$ cat config.mk
export PLATFORM = ihp-sg13g2
export DESIGN_NAME = id_regfile_sb
export DESIGN_NICKNAME = d
export VERILOG_FILES = /design/src/rtl/id_regfile_sb_pkg.sv /design/src/rtl/id_regfile_sb_pend_counter.sv /design/src/rtl/id_regfile_sb.sv
export SDC_FILE = /design/constraint.sdc
export NUM_CORES = 2
export LEC_CHECK = 0
export ABC_CLOCK_PERIOD_IN_PS = 3100
export BUFFER_PORTS_ARGS = -buffer_cell sg13g2_buf_2
export CAP_MARGIN = 10
export CORE_MARGIN = 22
export CORE_UTILIZATION = 55
export CTS_CLUSTER_DIAMETER = 50
export DETAILED_ROUTE_END_ITERATION = 10
export GPL_TIMING_DRIVEN = 1
export PLACE_DENSITY = 0.78
export SYNTH_ARGS = -nofsm -noshare
export SYNTH_HDL_FRONTEND = slang
export SYNTH_SLANG_ARGS = --single-unit
$ cat constraint.sdc
create_clock -name clk -period 3.1 [get_ports clk]
set_clock_uncertainty 0.2 [all_clocks]
set_input_delay 0.155 -clock clk [delete_from_list [all_inputs] [get_ports clk]]
set_output_delay 0.155 -clock clk [all_outputs]
set_load 0.05 [all_outputs]
$ cat src/rtl/id_regfile_sb_pkg.sv
// Shared ID-stage types and constants for the register file and its scoreboard.
package id_regfile_sb_pkg;
    localparam int XLEN_DEF   = 32;
    localparam int PEND_W_DEF = 2;

    typedef logic [4:0]          reg_addr_t;
    typedef logic [XLEN_DEF-1:0] xlen_t;

    localparam reg_addr_t REG_ZERO = 5'd0;
endpackage

$ cat src/rtl/id_regfile_sb_pend_counter.sv
// Saturating in-flight write counter for one register: +1 on issue, -0..2 on WB/kill.
// Reaching below zero clamps to zero and pulses underflow_o for that cycle.
module sb_pend_counter #(
    parameter int PEND_W = 2
) (
    input  logic              clk,
    input  logic              rst,
    input  logic              inc_i,
    input  logic [1:0]        dec_i,
    output logic [PEND_W-1:0] count_o,
    output logic              max_o,
    output logic              underflow_o
);
    localparam logic [PEND_W+1:0] MAX = {2'b00, {PEND_W{1'b1}}};

    logic [PEND_W-1:0] count_q, count_d;
    logic [PEND_W+1:0] sum, diff;
    logic              under;

    always_comb begin
        sum   = {2'b00, count_q} + {{(PEND_W+1){1'b0}}, inc_i};
        under = (sum < {{PEND_W{1'b0}}, dec_i});
        diff  = sum - {{PEND_W{1'b0}}, dec_i};
        if (under)
            count_d = '0;
        else if (diff > MAX)
            count_d = {PEND_W{1'b1}};
        else
            count_d = diff[PEND_W-1:0];
    end

    always_ff @(posedge clk) begin
        if (rst)
            count_q <= '0;
        else
            count_q <= count_d;
    end

    assign count_o     = count_q;
    assign max_o       = (count_q == {PEND_W{1'b1}});
    assign underflow_o = under & ~rst;
endmodule

$ cat src/rtl/id_regfile_sb.sv
// ID register file with write-first WB bypass and per-register pending-write scoreboard.
// Reads are combinational; stall is raised while a source/destination is still in flight.
module id_regfile_sb
    import id_regfile_sb_pkg::*;
#(
    parameter int NREG   = 32,
    parameter int XLEN   = XLEN_DEF,
    parameter int PEND_W = PEND_W_DEF
) (
    input  logic            clk,
    input  logic            rst,
    input  logic            RegWrite,
    input  reg_addr_t       rd_addr,
    input  logic [XLEN-1:0] rd_data,
    input  reg_addr_t       rs1_addr,
    input  reg_addr_t       rs2_addr,
    output logic [XLEN-1:0] rs1_data,
    output logic [XLEN-1:0] rs2_data,
    input  logic            iss_valid,
    input  reg_addr_t       iss_rd,
    input  logic            kill_valid,
    input  reg_addr_t       kill_rd,
    output logic            stall,
    output logic            sb_overflow
);
    logic [XLEN-1:0]   regs_q [NREG];
    logic [PEND_W-1:0] pend [NREG];
    logic [NREG-1:0]   pend_max;
    logic [NREG-1:0]   uflow;
    logic              ovf_q, ovf_d;
    logic              wb_hit1, wb_hit2, src1_busy, src2_busy, dst_full;

    always_ff @(posedge clk) begin
        if (rst) begin
            for (int i = 0; i < NREG; i++)
                regs_q[i] <= '0;
        end else if (RegWrite && rd_addr != REG_ZERO) begin
            regs_q[rd_addr] <= rd_data;
        end
    end

    always_comb begin
        wb_hit1 = RegWrite && (rd_addr == rs1_addr);
        wb_hit2 = RegWrite && (rd_addr == rs2_addr);
        if (rs1_addr == REG_ZERO)
            rs1_data = '0;
        else if (wb_hit1)
            rs1_data = rd_data;
        else
            rs1_data = regs_q[rs1_addr];
        if (rs2_addr == REG_ZERO)
            rs2_data = '0;
        else if (wb_hit2)
            rs2_data = rd_data;
        else
            rs2_data = regs_q[rs2_addr];
    end

    // A source completing in WB this cycle is served by the bypass, so it only
    // blocks if more writes to it remain outstanding beyond this one.
    always_comb begin
        src1_busy = pend[rs1_addr] > PEND_W'(wb_hit1);
        src2_busy = pend[rs2_addr] > PEND_W'(wb_hit2);
        dst_full  = iss_valid && pend_max[iss_rd];
        stall     = src1_busy | src2_busy | dst_full;
    end

    assign pend[0]     = '0;
    assign pend_max[0] = 1'b0;
    assign uflow[0]    = 1'b0;

    for (genvar r = 1; r < NREG; r++) begin : g_pend
        logic       inc;
        logic [1:0] dec;
        assign inc = iss_valid && !stall && (iss_rd == reg_addr_t'(r));
        assign dec = {1'b0, RegWrite && (rd_addr == reg_addr_t'(r))}
                   + {1'b0, kill_valid && (kill_rd == reg_addr_t'(r))};

        sb_pend_counter #(.PEND_W(PEND_W)) u_cnt (
            .clk         (clk),
            .rst         (rst),
            .inc_i       (inc),
            .dec_i       (dec),
            .count_o     (pend[r]),
            .max_o       (pend_max[r]),
            .underflow_o (uflow[r])
        );
    end

    always_comb begin
        ovf_d = ovf_q | (|uflow);
    end

    always_ff @(posedge clk) begin
        if (rst)
            ovf_q <= 1'b0;
        else
            ovf_q <= ovf_d;
    end

    assign sb_overflow = ovf_q;
endmodule

$ cat ihp-sg13g2_excerpts/config.mk
# From ihp-sg13g2/config.mk (excerpt)
# A value set with ?= is a default, which the design's own settings replace.
export DONT_USE_CELLS += \
sg13g2_lgcp_1 \
sg13g2_sighold \
sg13g2_slgcp_1 \
sg13g2_dfrbp_2
export IO_PLACER_V ?= Metal2
export IO_PLACER_H ?= Metal3
export CORE_MARGIN ?= 17.5
export PLACE_DENSITY ?= 0.65
export MIN_ROUTING_LAYER    ?= Metal2
export MAX_ROUTING_LAYER    ?= Metal5
$ cat ihp-sg13g2_excerpts/tech.lef
# From ihp-sg13g2/lef/sg13g2_tech.lef (excerpt)
LAYER Metal1
  TYPE ROUTING ;
  DIRECTION HORIZONTAL ;
  PITCH 0.42 ;
  WIDTH 0.16 ;
END Metal1
LAYER Metal2
  TYPE ROUTING ;
  DIRECTION VERTICAL ;
  PITCH 0.48 ;
  WIDTH 0.20 ;
END Metal2
LAYER Metal3
  TYPE ROUTING ;
  DIRECTION HORIZONTAL ;
  PITCH 0.42 ;
  WIDTH 0.20 ;
END Metal3
LAYER Metal4
  TYPE ROUTING ;
  DIRECTION VERTICAL ;
  PITCH 0.48 ;
  WIDTH 0.20 ;
END Metal4
LAYER Metal5
  TYPE ROUTING ;
  DIRECTION HORIZONTAL ;
  PITCH 0.42 ;
  WIDTH 0.20 ;
END Metal5
# From ihp-sg13g2/lef/sg13g2_stdcell.lef (excerpt)
SITE CoreSite
  CLASS CORE ;
  SIZE 0.48 BY 3.78 ;
END CoreSite
$ cat ihp-sg13g2_excerpts/setRC.tcl
# From ihp-sg13g2/setRC.tcl (excerpt)
# Resistance in kohm and capacitance in pF, per um of wire. Final timing uses extracted values instead.
set_layer_rc -layer Metal2 -resistance 2.53519E-03 -capacitance 1.69121E-04
set_layer_rc -layer Metal3 -resistance 1.54329E-03 -capacitance 1.82832E-04
set_layer_rc -layer Metal4 -resistance 6.31424E-04 -capacitance 1.66454E-04
set_layer_rc -layer Metal5 -resistance 6.84051E-04 -capacitance 8.57431E-05
set_wire_rc -signal -resistance 2.07259E-03 -capacitance 1.73072E-04
set_wire_rc -clock -resistance 2.48603E-03 -capacitance 1.44812E-04
$ cat ihp-sg13g2_excerpts/cells.lib
/* Excerpt of the cell library that the flow read, with its values unchanged. It holds, for a
   selection of cell families, the type with the most total area after synthesis. It also covers
   part of the worst setup path after synthesis. Some of that path's arcs have their delay table, in
   full. Of an arc's conditions, only those that set its delay on the path are kept. The other
   tables are samples, cut to their first index points. Everything else is left out. */
/* ihp-sg13g2/lib/sg13g2_stdcell_typ_1p20V_25C.lib */
library (sg13g2_stdcell_typ_1p20V_25C) {
  delay_model : table_lookup;
  capacitive_load_unit (1,pf);
  leakage_power_unit : "1pW";
  time_unit : "1ns";
  voltage_unit : "1V";
  nom_temperature : 25;
  nom_voltage : 1.2;
  operating_conditions (sg13g2_stdcell_typ_1p20V_25C) {
    process : 1;
    temperature : 25;
    voltage : 1.2;
  }
  lu_table_template (TIMING_DELAY_7x7ds1) {
    variable_1 : input_net_transition;
    variable_2 : total_output_net_capacitance;
  }
  power_lut_template (passive_POWER_7x1ds1) {
    variable_1 : input_transition_time;
  }
  cell (sg13g2_buf_16) {
    area : 45.36;
    pin (X) {
      direction : "output";
      function : "A";
      timing () {
        related_pin : "A";
        timing_sense : positive_unate;
        timing_type : combinational;
        cell_rise (TIMING_DELAY_7x7ds1) {
          index_1 ("0.0186, 0.0966, 0.174, 0.3294, 0.6408, 1.263, 2.5074");
          index_2 ("0.001, 0.3744, 0.624, 1.0368, 1.728, 2.88, 4.8");
          values ( \
            "0.0559696, 0.129942, 0.174003, 0.246122, 0.366899, 0.567565, 0.901839", \
            "0.09361, 0.168776, 0.212744, 0.284899, 0.405533, 0.606663, 0.940961", \
            "0.118026, 0.195208, 0.238981, 0.311206, 0.431669, 0.632459, 0.966917", \
            "0.153532, 0.234971, 0.278392, 0.350112, 0.470125, 0.670778, 1.00496", \
            "0.20233, 0.294003, 0.336776, 0.408536, 0.527923, 0.72739, 1.06152", \
            "0.267844, 0.375442, 0.419163, 0.490642, 0.60992, 0.808407, 1.14129", \
            "0.357741, 0.487835, 0.534002, 0.609052, 0.728364, 0.926306, 1.25873" \
          );
        }
      }
    }
    pin (A) {
      direction : "input";
      capacitance : 0.0170499;
      rise_capacitance : 0.0173358;
      fall_capacitance : 0.016764;
    }
  }
  cell (sg13g2_dfrbpq_1) {
    area : 48.9888;
    cell_leakage_power : 510.516;
    pin (Q) {
      direction : "output";
      function : "IQ";
    }
    pin (CLK) {
      direction : "input";
      capacitance : 0.00276968;
      rise_capacitance : 0.00296935;
      fall_capacitance : 0.00253673;
      internal_power () {
        rise_power (passive_POWER_7x1ds1) {
          index_1 ("0.0186, 0.0966");
          values ( \
            "0.0110468, 0.0106605" \
          );
        }
      }
    }
    pin (D) {
      direction : "input";
      capacitance : 0.00141962;
      rise_capacitance : 0.00140953;
      fall_capacitance : 0.00142972;
    }
    pin (RESET_B) {
      direction : "input";
      capacitance : 0.00508666;
      rise_capacitance : 0.00509659;
      fall_capacitance : 0.00507838;
    }
    ff (IQ,IQN) {
      clear : "RESET_B'";
      clocked_on : "CLK";
      next_state : "D";
    }
  }
  cell (sg13g2_mux4_1) {
    area : 38.1024;
    cell_leakage_power : 464.975;
    pin (X) {
      direction : "output";
      function : "(A0*(!S0*!S1))+(A1*(S0*!S1))+(A2*(!S0*S1))+(A3*(S0*S1))";
      timing () {
        related_pin : "S1";
        timing_sense : positive_unate;
        timing_type : combinational;
        when : "(!A1 * A3 * S0)";
        cell_rise (TIMING_DELAY_7x7ds1) {
          index_1 ("0.0186, 0.0966, 0.174, 0.3294, 0.6408, 1.263, 2.5074");
          index_2 ("0.001, 0.0234, 0.039, 0.0648, 0.108, 0.18, 0.3");
          values ( \
            "0.0714862, 0.151422, 0.196118, 0.268271, 0.388302, 0.58796, 0.920707", \
            "0.103251, 0.183296, 0.228265, 0.300632, 0.420646, 0.62035, 0.952918", \
            "0.123719, 0.20492, 0.25008, 0.322731, 0.442776, 0.642655, 0.975288", \
            "0.151927, 0.23645, 0.281738, 0.354364, 0.474943, 0.674875, 1.00739", \
            "0.190877, 0.283406, 0.328524, 0.401289, 0.521714, 0.72145, 1.05466", \
            "0.242441, 0.349965, 0.397112, 0.470307, 0.589741, 0.790534, 1.12287", \
            "0.310828, 0.439547, 0.492397, 0.568034, 0.689024, 0.890243, 1.22302" \
          );
        }
      }
    }
    pin (A0) {
      direction : "input";
      capacitance : 0.0027824;
      rise_capacitance : 0.00282588;
      fall_capacitance : 0.00273892;
    }
    pin (A1) {
      direction : "input";
      capacitance : 0.00275974;
      rise_capacitance : 0.00280055;
      fall_capacitance : 0.00271894;
    }
    pin (A2) {
      direction : "input";
      capacitance : 0.00278105;
      rise_capacitance : 0.0028228;
      fall_capacitance : 0.0027393;
    }
    pin (A3) {
      direction : "input";
      capacitance : 0.00284281;
      rise_capacitance : 0.00288339;
      fall_capacitance : 0.00280222;
    }
    pin (S0) {
      direction : "input";
      capacitance : 0.00824878;
      rise_capacitance : 0.00983066;
      fall_capacitance : 0.0066669;
    }
    pin (S1) {
      direction : "input";
      capacitance : 0.00501805;
      rise_capacitance : 0.0050733;
      fall_capacitance : 0.0049628;
    }
  }
  cell (sg13g2_nand2_1) {
    area : 7.2576;
    cell_leakage_power : 81.2456;
    pin (Y) {
      direction : "output";
      function : "!(A*B)";
    }
    pin (A) {
      direction : "input";
      capacitance : 0.00288593;
      rise_capacitance : 0.00292764;
      fall_capacitance : 0.00284422;
    }
    pin (B) {
      direction : "input";
      capacitance : 0.00297812;
      rise_capacitance : 0.00309603;
      fall_capacitance : 0.0028602;
    }
  }
  cell (sg13g2_o21ai_1) {
    area : 9.072;
    cell_leakage_power : 126.64;
    pin (Y) {
      direction : "output";
      function : "!((A1+A2)*B1)";
    }
    pin (A1) {
      direction : "input";
      capacitance : 0.00337155;
      rise_capacitance : 0.00346418;
      fall_capacitance : 0.00327892;
    }
    pin (A2) {
      direction : "input";
      capacitance : 0.0033406;
      rise_capacitance : 0.00352754;
      fall_capacitance : 0.00315366;
    }
    pin (B1) {
      direction : "input";
      capacitance : 0.00320963;
      rise_capacitance : 0.00329962;
      fall_capacitance : 0.00311964;
    }
  }
}
# The excerpt's cells in the synthesized netlist
# cell_type n area_um2
set synth_cells_by_type {}
lappend synth_cells_by_type {dfrbpq_1 1055 51683.2}
lappend synth_cells_by_type {mux4_1 555 21146.8}
lappend synth_cells_by_type {nand2_1 1943 14101.5}
lappend synth_cells_by_type {o21ai_1 916 8310.0}
lappend synth_cells_by_type {buf_16 1 45.4}
lappend synth_cells_by_type {{other types (31)} 2640 24581.8}
lappend synth_cells_by_type {{all cells} 7110 119868.7}

# Cell delays on the worst setup path before layout
# Ideal clock, no wire load.
dict set report synth_path_start {
  kind {in2out}
  input_arrival_ns 0.1550
}
# cell_type pins edge_in_out input_slew_ns load_pF cell_delay_ns t_out_ns
set synth_path_arcs {}
lappend synth_path_arcs {buf_8 {A to X} {rise to rise} 0.0000 0.0423 0.0629 0.2179}
lappend synth_path_arcs {buf_16 {A to X} {rise to rise} 0.0336 0.0734 0.0776 0.2955}
lappend synth_path_arcs {buf_8 {A to X} {rise to rise} 0.0327 0.0431 0.0792 0.3748}
lappend synth_path_arcs {buf_2 {A to X} {rise to rise} 0.0353 0.0429 0.1285 0.5032}
lappend synth_path_arcs {buf_2 {A to X} {rise to rise} 0.0967 0.0624 0.1866 0.6898}
lappend synth_path_arcs {buf_1 {A to X} {rise to rise} 0.1358 0.0529 0.2425 0.9323}
lappend synth_path_arcs {buf_2 {A to X} {rise to rise} 0.2231 0.0362 0.1856 1.1180}
lappend synth_path_arcs {mux4_1 {S1 to X} {rise to rise} 0.0874 0.0023 0.1040 1.2220}
lappend synth_path_arcs {nand2b_1 {A_N to Y} {rise to rise} 0.0337 0.0031 0.0648 1.2869}
lappend synth_path_arcs {nand4_1 {C to Y} {rise to fall} 0.0438 0.0031 0.1044 1.3913}
lappend synth_path_arcs {o21ai_1 {B1 to Y} {fall to rise} 0.0927 0.0030 0.0574 1.4486}
lappend synth_path_arcs {nor2_1 {B to Y} {rise to fall} 0.0741 0.0028 0.0427 1.4913}
lappend synth_path_arcs {nor3_1 {C to Y} {fall to rise} 0.0414 0.0500 0.4975 1.9888}
dict set report synth_path_end {
  arrival_ns 1.9888
  required_time_ns 2.7450
  setup_slack_ns 0.7562
}

==> impl_metrics.yaml <==
status:
  status: "finished with violations"
  violations: "fanout limit"
synthesis:
  synth_mux_area_share_pct: 20.1
  yosys_warnings: 1
  synth_compound_area_share_pct: 11.4
  yosys.area_share.simple_pct: 17.6
  ys_types: 36
  yosys.area_share.xor_xnor_pct: 1.17
  synth_cells: 7110
  synth_comb_area_leader: "multiplexers"
  synth_flop_cell: "dfrbpq_1"
  yosys-top-cells-count: "nand2_1 (1943), dfrbpq_1 (1055), o21ai_1 (916)"
  syn_area_per_cell_um2: 16.9
  yosysTopAreaCell: "dfrbpq_1"
  yosys_register_bits: 1055
  synth_area_leaders: "dfrbpq_1 (43%), mux4_1 (18%), nand2_1 (12%), o21ai_1 (6.9%), buf_1 (4.5%)"
  syn_area_mm2: 0.120
  synth_most_common_cell: "nand2_1"
  ys_seq_area_share_pct: 43.1
  synth_top_area_share_pct: 43.1
power:
  p_sw_w: 0.00645
  p_seq_share_pct: 50.3
  peakVddDrop_v: 0.0150
  sw_frac_of_total_pct: 17.4
  p_total_w: 0.0371
  pwr-share-clk_pct: 42.9
  combPwrFrac_pct: 6.9
  p_int_w: 0.0306
  powerDensity_mw_per_mm2: 261
  p_leak_nw: 5590
critical_path:
  critical_path.slowest_cell: "buf_2"
  worst-path-buf-inv: 7
  cp_top_family: "buffers and inverters"
  critPathKind: "in2out"
  max_stage_delay_ns: 0.26
  crit_required_ns: 2.74
  cp_cell_sequence: "buf_2 > buf_1 > buf_2 > buf_2 > buf_2 > buf_1 > mux4_1 > mux4_1 > nand2b_1 > o21ai_1 > nor2_1 > a21oi_1 > nor2_1 > buf_2"
  crit_fanout: 8
  cp_common_cell: "buf_2"
  start_kind: "primary input"
  critical_path_arrival_ns: 2.60
  crit_path_end_kind: "output port"
sta:
  drv_fanout: 2
  period_share_pct: 95.4
  rsz0062_at_grt: "false"
  max-slew-margin-rel_pct: 61.5
  setup_viol: 0
  max_freq_mhz: 338
  max_slew.worst_pin.slew_ns: 0.964
  timing_hold_violations_final: 0
  period_needed_ns: 2.96
  slew_violations: 0
  tns_ns: 0
clocking:
  root_buffer: "buf_16"
  cts_buffers: 212
  clock_sinks: 1055
  clkLatencyLatePin_ns: 0.41
  cts_tree: "done"
  clock_path_buffers: 4
  htree_levels: 5
  clk_pin_slew_worst_paths_ns: 0.02
floorplan:
  taps: 0
  die_width_um: 511
  io_pins: 128
  start_util_pct: 55.3
  coreArea_mm2: 0.217
  row_count: 123
  dieArea_mm2: 0.261
  dieHeight_um: 511
global_route:
  antenna_found_initial: 1
  grt_pass1_vias: 57800
  grt_usage_pct: 15.7
  grt_max_degree: 17
  grt_pass1_wl_mm: 471
  grt_overflow_total: 0
placement:
  place.gp.congestion: 0.565
  dp_hpwl_mm: 247
  port_buffers: 127
layout:
  nNetsFinal: 8801
  drive_above_1_share_pct: 6.53
  areaGrowthSynthToFinish_pct: 18.3
routing:
  drt-total-wl_mm: 328
  drt-vias-per-instance: 7.01
  drc_errors: 0
  drtIter0Drc: 6113
  vias: 61900
  wl_per_cell_um: 37.1
  drtAntennaViolNets: 0
  dr.pass1.iters: 6
flow_run:
  cap_violations: 0
hold_path:
  hp-class: "in2reg"
layout make-up:
class	count	area, um^2
Fill cell	10100	75100
Multi-Input combinational cell	4974	60200
Sequential cell	1055	51700
Clock buffer	239	10400
Timing Repair Buffer	1233	10200
Tie cell	1055	7660
Inverter	208	1130
Clock inverter	63	459
Antenna cell	6	32.7
sequential cells by signal, summed over array words and instances, names as in the netlist:
| register | count |
|---|---|
| regs_q | 992 |
| g_pend.u_cnt.count_o | 62 |
| sb_overflow | 1 |
per-layer routing:
metal,vias to the layer above,GRT usage (%),wire (um)
Metal5,-,0.156,1910
Metal4,152,2.09,36600
Metal3,4280,23.7,137000
Metal2,29200,38.5,152000
Metal1,28300,-,-
path summary, 6_finish.rpt:
path | startpoint | to | slack [ns] | cells past startpoint
min | rd_addr[0] | regs_q[16][3]$_SDFFCE_PN0P_ | 0.1 | 5
max | rs2_addr[2] | rs2_data[21] | 0.14 | 14
max reg2reg | g_pend[17].u_cnt.count_o[0]$_SDFF_PP0_ | sb_overflow$_SDFF_PP0_ | 0.26 | 13
min reg2reg | regs_q[7][12]$_SDFFCE_PN0P_ | regs_q[7][12]$_SDFFCE_PN0P_ | 0.1 | 2
logic make-up (layout without fill, tap and decap cells):
group | after synthesis | count (layout)
simple gates | 2724 | 2724
compound gates | 1436 | 1436
buf+inv | 1080 | 1743
flops | 1055 | 1055
mux | 717 | 717
xor+xnor | 97 | 97
other cells | 1 | 1061
power groups by stage:
stage,clock network [W],registers (W),logic [W]
2_1_floorplan,0,0.0187,0.00183
3_3_place_gp,0,0.0188,0.00238
3_5_place_dp,0,0.0188,0.00241
4_1_cts,0.0158,0.0186,0.00246
5_1_grt,0.0164,0.0186,0.00266
6_report,0.0159,0.0186,0.00255
through the flow:
stage,setup WS [ns],utilization [%],cells,hold WS (ns),area [um^2]
2_1_floorplan,0.756,-,8164,0.0796,128000
5_1_grt,0.0120,65.4,8827,0.00948,142000
4_1_cts,0.120,65.3,8820,0.000665,142000
6_report,0.143,65.4,8833,0.0964,142000
3_3_place_gp,0.155,60.0,8475,0.0900,130000
3_5_place_dp,0.118,60.0,8475,0.0942,130000
cells in the final DEF (no fill, tap or decap), drive strengths merged, types with 57 or more instances in the layout:
| cell type | count |
|---|---|
| a21oi | 283 |
| a22oi | 183 |
| buf | 1422 |
| dfrbpq | 1055 |
| inv | 271 |
| mux2 | 162 |
| mux4 | 555 |
| nand2 | 1943 |
| nand2b | 92 |
| nor2 | 288 |
| nor2b | 57 |
| nor3 | 94 |
| o21ai | 916 |
| tiehi | 1055 |
| xnor2 | 68 |
worst register-to-register path, stage delays in order, from the launching register on:
cell and delay [ns]:
dfrbpq_1 0.27, mux4_1 0.22, nand3b_1 0.05, and4_1 0.16, a21oi_1 0.11, a221oi_1 0.19, buf_1 0.21, nand4_1 0.33
buf_1 0.26, nor3_2 0.19, nor4_1 0.15, nor3_1 0.13, and4_1 0.18, a21oi_1 0.06
timing repair:
| action | in CTS | in global routing |
|---|---|---|
| endpoints found under the hold margin | 580 | 18 |
| setup buffers | 0 | 0 |
| hold buffers | 43 | 7 |
| endpoints found under the setup margin | 0 | 5 |
| resized for setup | 0 | 5 |
Note: power is estimated with default switching activity, not from simulation.
